## config.mk

```make
export PLATFORM = ihp-sg13g2
export DESIGN_NAME = banded_mvm
export DESIGN_NICKNAME = d
export VERILOG_FILES = /design/src/rtl/mvm_pkg.sv /design/src/rtl/band_ctr.sv /design/src/rtl/banded_mvm.sv
export SDC_FILE = /design/constraint.sdc
export NUM_CORES = 1
export LEC_CHECK = 0
export BUFFER_PORTS_ARGS = -buffer_cell sg13g2_buf_4
export CORE_ASPECT_RATIO = 0.7
export CORE_MARGIN = 18
export CORE_UTILIZATION = 60
export CTS_CLUSTER_SIZE = 8
export DETAILED_ROUTE_END_ITERATION = 10
export PLACE_DENSITY = 0.85
export SLEW_MARGIN = 20
export SYNTH_ARGS = -nofsm -noshare
export SYNTH_HDL_FRONTEND = slang
export SYNTH_SLANG_ARGS = --single-unit
```

## constraint.sdc

```tcl
create_clock -name clk -period 6.35 [get_ports clk]
set_input_delay 0.635 -clock clk [delete_from_list [all_inputs] [get_ports clk]]
set_output_delay 0.635 -clock clk [all_outputs]
set_load 0.005 [all_outputs]
```

## src/rtl/mvm_pkg.sv

```systemverilog
// Shared definitions for the banded matrix-vector engine: the state enum doubles as the
// opcode presented to the memory, so memory models and benches decode the same values.
package mvm_pkg;

  typedef enum logic [2:0] {
    ST_GET_N   = 3'd0,
    ST_GET_R   = 3'd1,
    ST_READ_A  = 3'd2,
    ST_READ_X  = 3'd3,
    ST_READ_B  = 3'd4,
    ST_WRITE_Y = 3'd5,
    ST_DONE    = 3'd6,
    ST_IDLE    = 3'd7
  } mvm_state_t;

  localparam logic [2:0] OP_GET_N   = 3'd0;
  localparam logic [2:0] OP_GET_R   = 3'd1;
  localparam logic [2:0] OP_READ_A  = 3'd2;
  localparam logic [2:0] OP_READ_X  = 3'd3;
  localparam logic [2:0] OP_READ_B  = 3'd4;
  localparam logic [2:0] OP_WRITE_Y = 3'd5;
  localparam logic [2:0] OP_DONE    = 3'd6;
  localparam logic [2:0] OP_IDLE    = 3'd7;

endpackage

```

## src/rtl/band_ctr.sv

```systemverilog
// Row/column walker for a banded matrix: holds p and c, clips columns to the band and
// the matrix edge, and flags last column / last row. Moves only when told to.
module band_ctr #(
  parameter int IW = 10
) (
  input  logic          clk,
  input  logic          reset,
  input  logic [IW-1:0] i_n,
  input  logic [IW-1:0] i_r,
  input  logic          i_row_init,
  input  logic          i_col_inc,
  input  logic          i_row_next,
  output logic [IW-1:0] o_p,
  output logic [IW-1:0] o_c,
  output logic          o_last_col,
  output logic          o_last_row
);

  logic [IW-1:0] r_p;
  logic [IW-1:0] r_c;
  logic [IW-1:0] w_p_next;
  logic [IW-1:0] w_lo_next;
  logic [IW:0]   w_sum;
  logic [IW-1:0] w_nm1;
  logic [IW-1:0] w_hi;

  assign w_p_next  = r_p + 1'b1;
  assign w_lo_next = (w_p_next > i_r) ? (w_p_next - i_r) : '0;
  // p+r is one bit wider so a large r cannot wrap past the matrix edge
  assign w_sum     = {1'b0, r_p} + {1'b0, i_r};
  assign w_nm1     = i_n - 1'b1;
  assign w_hi      = (w_sum >= {1'b0, w_nm1}) ? w_nm1 : w_sum[IW-1:0];

  assign o_p        = r_p;
  assign o_c        = r_c;
  assign o_last_col = (r_c == w_hi);
  assign o_last_row = (r_p == w_nm1);

  always_ff @(posedge clk) begin
    if (reset) begin
      r_p <= '0;
      r_c <= '0;
    end else if (i_row_init) begin
      r_p <= '0;
      r_c <= '0;
    end else if (i_col_inc) begin
      r_c <= r_c + 1'b1;
    end else if (i_row_next) begin
      r_p <= w_p_next;
      r_c <= w_lo_next;
    end
  end

endmodule

```

## src/rtl/banded_mvm.sv

```systemverilog
// y = A*x + b over a banded n-by-n matrix, one memory transaction per state.
// Every memory state waits on mem_rdy; with mem_rdy low all state and outputs hold.
module banded_mvm
  import mvm_pkg::*;
#(
  parameter int DW  = 10,
  parameter int IW  = 10,
  parameter int OW  = 20,
  parameter int SAT = 1
) (
  input  logic          clk,
  input  logic          reset,
  input  logic          start,
  input  logic          mem_rdy,
  input  logic [DW-1:0] in_data,
  output logic [2:0]    opcode,
  output logic [IW-1:0] i,
  output logic [IW-1:0] j,
  output logic [OW-1:0] out_data,
  output logic          busy,
  output logic          fin
);

  localparam int AW = 2*DW + IW;

  mvm_state_t      r_state;
  logic [IW-1:0]   r_n;
  logic [IW-1:0]   r_r;
  logic [DW-1:0]   r_a;
  logic [DW-1:0]   r_b;
  logic [AW-1:0]   r_acc;
  logic            r_busy;
  logic            r_fin;

  logic [IW-1:0]   w_p;
  logic [IW-1:0]   w_c;
  logic            w_last_col;
  logic            w_last_row;
  logic            w_row_init;
  logic            w_col_inc;
  logic            w_row_next;
  logic [2*DW-1:0] w_prod;
  logic [AW-1:0]   w_y;
  logic            w_ovf;
  logic [IW-1:0]   w_i;
  logic [IW-1:0]   w_j;

  assign w_row_init = (r_state == ST_GET_R) && mem_rdy;
  assign w_col_inc  = (r_state == ST_READ_X) && mem_rdy && !w_last_col;
  assign w_row_next = (r_state == ST_WRITE_Y) && mem_rdy;

  band_ctr #(.IW(IW)) u_band_ctr (
    .clk        (clk),
    .reset      (reset),
    .i_n        (r_n),
    .i_r        (r_r),
    .i_row_init (w_row_init),
    .i_col_inc  (w_col_inc),
    .i_row_next (w_row_next),
    .o_p        (w_p),
    .o_c        (w_c),
    .o_last_col (w_last_col),
    .o_last_row (w_last_row)
  );

  assign w_prod = {{DW{1'b0}}, r_a} * {{DW{1'b0}}, in_data};

  // Output is built from registered acc and b, so it is stable for the whole WRITE_Y stall
  assign w_y      = r_acc + AW'(r_b);
  assign w_ovf    = |w_y[AW-1:OW];
  assign out_data = ((SAT != 0) && w_ovf) ? {OW{1'b1}} : w_y[OW-1:0];

  always_comb begin
    w_i = '0;
    w_j = '0;
    case (r_state)
      ST_READ_A: begin
        w_i = w_p;
        w_j = w_c;
      end
      ST_READ_X:             w_j = w_c;
      ST_READ_B, ST_WRITE_Y: w_i = w_p;
      default: ;
    endcase
  end

  assign opcode = r_state;
  assign i      = w_i;
  assign j      = w_j;
  assign busy   = r_busy;
  assign fin    = r_fin;

  always_ff @(posedge clk) begin
    if (reset) begin
      r_state <= ST_IDLE;
      r_n     <= '0;
      r_r     <= '0;
      r_a     <= '0;
      r_b     <= '0;
      r_acc   <= '0;
      r_busy  <= 1'b0;
      r_fin   <= 1'b0;
    end else begin
      case (r_state)
        ST_IDLE: begin
          r_fin <= 1'b0;
          if (start) begin
            r_state <= ST_GET_N;
            r_busy  <= 1'b1;
          end
        end
        ST_GET_N: if (mem_rdy) begin
          r_n     <= IW'(in_data);
          r_state <= ST_GET_R;
        end
        ST_GET_R: if (mem_rdy) begin
          r_r   <= IW'(in_data);
          r_acc <= '0;
          if (r_n == '0) begin
            r_state <= ST_DONE;
            r_fin   <= 1'b1;
          end else begin
            r_state <= ST_READ_A;
          end
        end
        ST_READ_A: if (mem_rdy) begin
          r_a     <= in_data;
          r_state <= ST_READ_X;
        end
        ST_READ_X: if (mem_rdy) begin
          r_acc   <= r_acc + AW'(w_prod);
          r_state <= w_last_col ? ST_READ_B : ST_READ_A;
        end
        ST_READ_B: if (mem_rdy) begin
          r_b     <= in_data;
          r_state <= ST_WRITE_Y;
        end
        ST_WRITE_Y: if (mem_rdy) begin
          r_acc <= '0;
          if (w_last_row) begin
            r_state <= ST_DONE;
            r_fin   <= 1'b1;
          end else begin
            r_state <= ST_READ_A;
          end
        end
        ST_DONE: begin
          r_state <= ST_IDLE;
          r_busy  <= 1'b0;
          r_fin   <= 1'b0;
        end
        default: begin
          r_state <= ST_IDLE;
          r_busy  <= 1'b0;
          r_fin   <= 1'b0;
        end
      endcase
    end
  end

endmodule

```

* Yosys cells after proc, flatten, opt, wreduce, memory -nomap -nowiden
Cells that the tools add are included.
** Cells by class
- Add/subtract/negate cells :: 7
- $mul :: 1
- Magnitude comparators :: 2
- Eq/ne operators :: 19
- Muxes and demuxes :: 28
- Bitwise gates (word level) :: 1
- Reductions and logical operators :: 26
** Operator list (number)
- 2-to-1 mux 10 bit :: 6
- 2-to-1 mux 30 bit :: 2
- one-hot mux 30 bit (2 select lines) :: 1
- adder 30 x 10 -> 30 bit :: 1
- adder 30 x 20 -> 30 bit :: 1
- 2-to-1 mux 3 bit :: 10
- one-hot mux 3 bit (8 select lines) :: 1
- adder 10 x 1 -> 10 bit, second input constant :: 2
- == test 10 bit :: 2
- multiplier 10 x 10 -> 20 bit :: 1
- 2-to-1 mux 20 bit :: 1
- inequality test 2 bit, second input constant :: 7
- == test 3 bit, second input constant :: 4
- AND reduction 2 bit :: 6
- adder 10 x 10 -> 11 bit :: 1
- greater-or-equal comparator 11 x 10 -> 1 bit :: 1
- > comparator 10 bit :: 1
- logical NOT 10 bit :: 1
- OR reduction 10 bit :: 1
- subtractor 10 x 1 -> 10 bit, second input constant :: 1
- subtractor 10 bit :: 1
- OR reduction 2 bit :: 4
- AND reduction 7 bit :: 1
- == test 3 x 2 -> 1 bit, second input constant :: 2
- 14 further kinds :: 25
** Word-level totals
- Register bits :: 95
- Input bits :: 14
- Output and inout bits :: 45
- Word-level logic and storage cells :: 94

* Logic depth before layout (Yosys ltp)
Gate-level depths: netlist (run 1).
- Depth in word-level cells :: 8
- Mapped depth :: 28
- Depth with buffers taken out :: 18

* Modules after synthesis
From an unflattened synthesis (run 1), not the netlist that was laid out.
** Second synthesis, totals
- Cell total of the unflattened synthesis :: 2088
- Area total of the unflattened synthesis :: 24677.2 sq um
** Modules (own cells, without submodules)
- banded_mvm :: times used 1, cells an instance 1480, area each 17505.4 sq um, sequential area each 3674.2 sq um
- band_ctr :: times used 1, cells an instance 608, area each 7171.8 sq um, sequential area each 979.8 sq um

* Least setup slack after synthesis (run 1)
Ideal clock, no wire load.
- Path type :: input-to-reg
- Start :: in in_data[3]
- End :: reg r_acc[25]
- Setup time :: 0.124 ns
- Data arrival time :: 3.301 ns
- Data required time :: 6.226 ns
- Slack :: 2.924 ns
- Stages on the path :: 23
- Buffers on the path :: 5
- Cells stage by stage :: buf_8 buf_16 nand2_2 xor2_1 xnor2_1 o21ai_1 a221oi_1 xor2_1 mux2_1 a221oi_1 a221oi_1 a221oi_1 or3_1 a221oi_1 buf_4 o21ai_1 a21oi_1 o21ai_1 buf_4 nand3_1 buf_4 or3_1 a21oi_1
** Between the ends
- Cells in the longest elaborated chain, start to end :: 4
** Ends and longest elaborated chain
- from (decl) :: RTL line banded_mvm.sv:15 : input logic [DW-1:0] in_data,
- multiplier 10 x 10 -> 20 bit :: RTL line banded_mvm.sv:66 : assign w_prod = {{DW{1'b0}}, r_a} * {{DW{1'b0}}, in_data};
- adder 30 x 20 -> 30 bit :: RTL line banded_mvm.sv:131 : r_acc <= r_acc + AW'(w_prod);
- 2-to-1 mux 30 bit :: RTL line banded_mvm.sv:130 : ST_READ_X: if (mem_rdy) begin
- one-hot mux 30 bit (2 select lines) :: RTL line banded_mvm.sv:104 : case (r_state)
- to (signal assigned) :: RTL line banded_mvm.sv:131
- to (decl) :: RTL line banded_mvm.sv:31 : logic [AW-1:0] r_acc;
Every way passes these cells. The select of a mux whose other input is x is not followed.
A chain may end at the register's enable or synchronous reset.

* Worst setup path after layout (run 1)
- Start :: reg r_acc[1]
- End :: out out_data[4]
** Between the ends
- Cells in the longest elaborated chain, start to end :: 3
** Ends and longest elaborated chain
- adder 30 x 10 -> 30 bit * :: RTL line banded_mvm.sv:69 : assign w_y = r_acc + AW'(r_b);
- OR reduction 10 bit :: RTL line banded_mvm.sv:70 : assign w_ovf = |w_y[AW-1:OW];
- 2-to-1 mux 20 bit * :: RTL line banded_mvm.sv:71 : assign out_data = ((SAT != 0) && w_ovf) ? {OW{1'b1}} : w_y[OW-1:0];
- to (decl) :: RTL line banded_mvm.sv:19 : output logic [OW-1:0] out_data,
Mark *: on every way between the ends. The rest lies on a longest branch, timed or not.

==> results.py, run 1 <==
metrics = {
    "clock_network": {
        "htreeDepth": 4,
        "cts_tree": "built",
        "clk_latency_ns": 0.30,
        "cts_setup_buffers": 0,
        "clock_path_buffers": 2,
        "root_buffer": "buf_8",
        "cts.hold.buffers_added": 0,
        "numCtsBuffers": 17,
        "clock-sinks": 95,
        "cts_resized": 0,
        "cts.clk_slew.worst_paths_ns": 0.03,
    },
    "run_status": {
        "failed_checks": "max-fanout violations",
        "status": "complete, but fails checks",
    },
    "layout": {
        "syn_to_final_growth_pct": 0.888,
        "layout.nets": 2199,
        "final_cell_mix": "nand2_1 (313), xnor2_1 (187), a21oi_1 (175), nor2_1 (175), o21ai_1 (166)",
        "n_fill_cell": 2308,
        "drive_above_1_share_pct": 4.58,
        "diodes": 0,
        "final_common_cell": "nand2_1",
    },
    "min_path": {
        "holdPathEnd": "busy",
        "min-delay-start": "busy",
        "hold_class": "reg -> reg",
        "holdPathStages": 2,
    },
    "logic_synthesis": {
        "syn_inst": 2162,
        "synth.largest_area_cell": "dfrbpq_1",
        "syn-cell-area_mm2": 0.0253,
        "ys_ff_latch": 95,
        "synth_cell_types": 38,
        "yosys.area.top_type_share_pct": 18.4,
        "ys_warn_count": 1,
        "ys_seq_area_share_pct": 18.4,
        "avgSynthCellArea_um2": 11.7,
        "synth_ff_type": "dfrbpq_1",
        "synth_area_leaders": "dfrbpq_1 (18%), xnor2_1 (11%), nand2_1 (9.0%), a21oi_1 (6.3%), o21ai_1 (5.9%)",
    },
    "power_and_ir_drop": {
        "p_per_area_mw_per_mm2": 68.4,
        "p_leak_nw": 1120,
        "peakVddDrop_uv": 3630,
        "power.total_w": 0.00175,
    },
    "worst_setup_path": {
        "cp_cell_sequence": "a22oi_1 > or3_1 > nand3_1 > a21oi_1 > o21ai_1 > a21o_1 > a22oi_1 > o21ai_1 > a221oi_1 > nor3_1 > o21ai_1 > nor3_2 > and3_1 > nand3_1 > nor3_1 > mux2_1 > nor2_1 > buf_1 > buf_1 > nand2_1 > buf_4",
        "reg2reg_from": "r_a[4]",
        "reg2regPathDepth": 20,
        "worst_r2r_endpoint": "r_acc[24]",
        "cp_slowest_cell": "o21ai_1",
        "reg2reg_slack_ns": 1.96,
        "cp-start-kind": "flip-flop",
        "critPathCaptureType": "output port",
        "worstPathArrival_ns": 4.48,
        "worstPathRequired_ns": 5.71,
        "slowest_delay_ns": 0.29,
        "crit_fanout": 8,
        "crit_top_cell": "o21ai_1",
        "path_class": "reg -> out",
    },
    "sta": {
        "max_freq_mhz": 196,
        "maxSlewViolCount": 0,
        "drv_fanout": 1,
        "setup_violations": 0,
        "finalClockSkew_ns": 0.00853,
        "post-route-period-util_pct": 80.5,
        "worst_slew_pin_slew_ns": 0.625,
        "finalHoldViolations": 0,
        "tns_ns": 0,
        "rsz0062_at_grt": "false",
        "relSlewSlack_pct": 75.1,
        "layout_min_cycle_time_ns": 5.11,
    },
    "place": {
        "portBuffers": 58,
        "gp_routability_congestion": 0.506,
        "dp_hpwl_um": 43800,
    },
    "flow_run": {
        "cap_violations": 0,
    },
    "grt": {
        "grt_pass1_wl_um": 85200,
        "grt_pass1_vias": 13700,
        "top_usage_layer": "Metal2",
        "grt_use_total_pct": 11.9,
        "metal2_usage_pct": 26.8,
        "grt_max_degree": 17,
        "overflow": 0,
        "use_metal3_pct": 21.4,
        "grtUsagemetal4_pct": 0.0456,
        "antenna_found_initial": 0,
    },
    "route": {
        "drt-initial-drc-count": 948,
        "vias": 14300,
        "drt-wirelength-per-cell_um": 24.5,
        "vias_per_cell": 6.55,
        "antenna_left": 0,
        "drc_errors": 0,
        "wirelength_um": 53400,
        "first_pass_iters": 5,
    },
    "floorplanning": {
        "design.core.area_mm2": 0.0417,
        "start_util_pct": 60.7,
        "n_tap_cell": 0,
        "die_area_mm2": 0.0586,
        "die_w_um": 282,
        "io_pins": 59,
        "num_rows": 45,
        "die_h_um": 208,
    },
}
[area by class of cell]
cell class,count,area [um2],area share [%]
tie cells,95,689,2.70
clock buffers,17,749,2.93
inverters,67,367,1.43
repair buffers,187,1780,6.96
multi-input cells,1722,17300,67.8
flip-flops and latches,95,4650,18.2
clock inverters,1,5.44,0.0213
[cell families after synthesis]
group,after synthesis,synth area share (%)
AOI/OAI and AO/OA,493,19.7
xor gates and xnor gates,266,15.2
buffers and inverters,344,13.2
DFF,95,18.4
muxes,20,1.43
other,1,0.0286
and+or+nand+nor,943,31.9
[per-layer routing]
layer	vias up	wire length [um]
Metal5	-	90
Metal4	12	2510
Metal3	559	26700
Metal2	6522	24100
Metal1	7205	-
[synth_stat cells, types with 49 or more instances]
master    count
nand3_1      63
o21ai_1     166
buf_1       176
nor3_1       69
dfrbpq_1     95
a21o_1       49
xnor2_1     187
nand2_1     313
a21oi_1     175
xor2_1       79
a22oi_1      57
and2_1       66
inv_1        66
nor2_1      175
[worst max-delay path by stage]
| stage | from | end | slack, ns | cells after the start |
|---|---|---|---|---|
| after floorplan | in_data[3] | r_acc[25] | 2.92 | 23 |
| after global placement | r_acc[1] | out_data[4] | 1.84 | 21 |
| after detailed placement | r_acc[1] | out_data[4] | 1.60 | 21 |
| after CTS | r_acc[1] | out_data[4] | 1.26 | 21 |
| after global routing | r_acc[1] | out_data[4] | 0.86 | 21 |
| final | r_acc[1] | out_data[4] | 1.24 | 21 |
[sequential cells by signal (all words and copies together) (netlist names)]
| register | flops |
|---|---|
| u_band_ctr.o_p | 10 |
| r_r | 10 |
| u_band_ctr.o_c | 10 |
| r_a | 10 |
| busy | 1 |
| fin | 1 |
| opcode | 3 |
| r_b | 10 |
| r_n | 10 |
| r_acc | 30 |
[metrics by stage]
step                      cells  util, %  hold WS, ns  cell area [um2]  worst slack [ns]
after CTS                  2184     61.3        0.298            25600              1.26
after floorplan            2256        -        0.272            26000              2.92
after detailed placement   2166     59.5        0.286            24800              1.60
after global routing       2184     61.3        0.314            25600             0.863
after global placement     2166     59.5        0.280            24800              1.84
final                      2184     61.3        0.292            25600              1.24
[critical path, delay by kind of cell, from the launching register on]
| family | cells | cell delay [ns] |
|---|---|---|
| AOI/OAI and AO/OA | 8 | 1.35 |
| buffers and inverters | 3 | 0.68 |
| DFF | 1 | 0.25 |
| muxes | 1 | 0.21 |
| and+or+nand+nor | 9 | 1.68 |
[report_power, final]
| part | internal, W | switching [W] |
|---|---|---|
| combinational | 0.000109 | 0.000216 |
| sequential | 0.000831 | 0.0000164 |
| clock | 0.000378 | 0.000197 |
| total | 0.00132 | 0.000429 |
Note: power is estimated with default switching activity, not from simulation.
==> run 2: changes to the inputs <==
- clock period: 6.35 -> 4.8 ns (I/O delays scaled with it)
==> run 2 against run 1 <==
  * The run still ends with max-fanout violations unresolved
  * Worst hold slack improved by 0.0081 ns
  * Count of clock-buffer cells in the layout did not move
  * Utilization rose by 0.19 points
  * Critical endpoint unchanged
  * Via count rose by 1.3%
  * Combinational power rose by 33%
  * Non-clock buffer count rose by 8
  * Largest cell class unchanged
  * Global-route usage rose by 0.17 points
  * Critical path depth did not move
  * Clock power rose by 33%
  * Flip-flop and latch count did not move
  * Clock skew rose by 0.0078 ns
  * Register-to-register slack got worse by 1.4 ns
==> results.py, run 2 (synthesized netlist as in run 1, its figures left out) <==
metrics = {
    "run_status": {
        "failed_checks": "max-fanout violations",
        "status": "complete, but fails checks",
    },
    "layout": {
        "syn_to_final_growth_pct": 1.20,
        "layout.nets": 2207,
        "utilization_pct": 61.5,
        "final_common_cell": "nand2_1",
        "n_fill_cell": 2269,
        "final_cell_mix": "nand2_1 (313), xnor2_1 (187), a21oi_1 (175)",
        "regMostFlops": "r_acc",
        "diodes": 0,
        "layout.cells.non_filler": 2192,
        "drive_above_1_share_pct": 4.79,
        "largest_reg_flops": 30,
    },
    "floorplanning": {
        "io_pins": 59,
        "die_w_um": 282,
        "n_tap_cell": 0,
        "start_util_pct": 60.7,
        "design.core.area_mm2": 0.0417,
        "die_area_mm2": 0.0586,
        "num_rows": 45,
        "die_h_um": 208,
    },
    "place": {
        "dp.cells": 2172,
        "portBuffers": 58,
        "gp_routability_congestion": 0.516,
        "dp_hpwl_um": 44100,
    },
    "clock_network": {
        "clock-sinks": 95,
        "clock_path_buffers": 2,
        "htreeDepth": 4,
        "cts.clk_slew.worst_paths_ns": 0.03,
        "numCtsBuffers": 17,
        "root_buffer": "buf_8",
        "clk_latency_ns": 0.31,
        "cts.hold.buffers_added": 0,
        "cts_tree": "built",
    },
    "sta": {
        "rsz0062_at_grt": "false",
        "maxSlewViolCount": 0,
        "max_freq_mhz": 226,
        "finalHoldViolations": 0,
        "worst_slew_pin_slew_ns": 0.535,
        "post-route-period-util_pct": 92.2,
        "finalClockSkew_ns": 0.0164,
        "setup_violations": 0,
        "drv_fanout": 1,
        "worst_hold_slack_ns": 0.300,
        "layout_min_cycle_time_ns": 4.43,
        "relSlewSlack_pct": 78.7,
        "tns_ns": 0,
    },
    "grt": {
        "grt_use_total_pct": 12.1,
        "grt_max_degree": 17,
        "grt_pass1_vias": 13800,
        "overflow": 0,
        "grt_pass1_wl_um": 86200,
        "antenna_found_initial": 0,
    },
    "power_and_ir_drop": {
        "swShare_pct": 24.8,
        "p_clk_share_pct": 33.1,
        "p_seq_share_pct": 48.4,
        "p_int_w": 0.00174,
        "switchingPower_w": 0.000576,
        "p_leak_nw": 1130,
        "power.total_w": 0.00232,
        "peakVddDrop_uv": 2280,
        "p_per_area_mw_per_mm2": 90.5,
        "pwr-share-comb_pct": 18.6,
    },
    "flow_run": {
        "cap_violations": 0,
    },
    "worst_setup_path": {
        "crit_fanout": 8,
        "worstPathRequired_ns": 4.32,
        "critPathCaptureType": "output port",
        "path_class": "reg -> out",
        "cp-start-kind": "flip-flop",
        "worstPathArrival_ns": 3.95,
    },
    "route": {
        "wl_metal3_um": 26200,
        "drt-initial-drc-count": 1078,
        "wl_metal2_um": 25200,
        "first_pass_iters": 5,
        "wirelength_um": 54500,
        "vias_per_cell": 6.61,
        "antenna_left": 0,
        "vias": 14500,
        "drt-wirelength-per-cell_um": 24.9,
        "drc_errors": 0,
        "metal4WireLength_um": 2870,
    },
    "min_path": {
        "hold_class": "reg -> reg",
    },
}
[run 2: metal layers]
metal / track usage (%) / part of all wire [%]
Metal4: 0.281 / 5.3
Metal5: 0.128 / 0.48
Metal2: 28.3 / 46
Metal3: 20.5 / 48
[run 2: worst paths after layout]
check	from	to	slack [ns]	cells after the start
min	busy	busy	0.30	2
max	r_acc[1]	out_data[4]	0.37	21
max reg2reg	r_a[2]	r_acc[25]	0.57	20
min reg2reg	busy	busy	0.30	2
[run 2: area by class of cell]
class                   count  area (um2)  area share [%]
multi-input cells        1722       17300            67.6
flip-flops and latches     95        4650            18.1
repair buffers            195        1850            7.23
clock buffers              17         749            2.92
tie cells                  95         689            2.69
inverters                  67         367            1.43
clock inverters             1        5.44          0.0212
[run 2: what timing repair did]
action,in CTS,in global routing
setup buffers,0,2
resized for setup,0,1
endpoints found under the setup margin,0,20
[run 2: power groups by stage]
| stage | clock, W | sequential (W) | combinational [W] |
|---|---|---|---|
| final | 0.000767 | 0.00112 | 0.000431 |
| after global routing | 0.000802 | 0.00112 | 0.000466 |
| after CTS | 0.000771 | 0.00112 | 0.000417 |
| after detailed placement | 0 | 0.00113 | 0.000413 |
| after global placement | 0 | 0.00113 | 0.000397 |
| after floorplan | 0 | 0.00111 | 0.000347 |
[run 2: per-stage QoR]
stage                     setup slack (ns)  area [um2]
after floorplan                       1.53       26000
after global placement               0.503       24900
after detailed placement             0.368       24900
after CTS                           0.0489       25600
after global routing                0.0533       25600
final                                0.372       25600
[run 2: critical path, stage by stage, from the launching register on]
cell and delay (ns):
dfrbpq_1 0.26, a22oi_1 0.13, or3_1 0.18, nand3_1 0.06, a21oi_1 0.10, o21ai_1 0.12
buf_2 0.12, a21o_1 0.13, a22oi_1 0.10, o21ai_1 0.15, a221oi_1 0.17, nor3_1 0.17
o21ai_1 0.21, nor3_2 0.25, and3_1 0.23, nand3_1 0.17, nor3_1 0.24, mux2_1 0.22
nor2_2 0.24, buf_4 0.22, nand2_1 0.08, buf_4 0.09
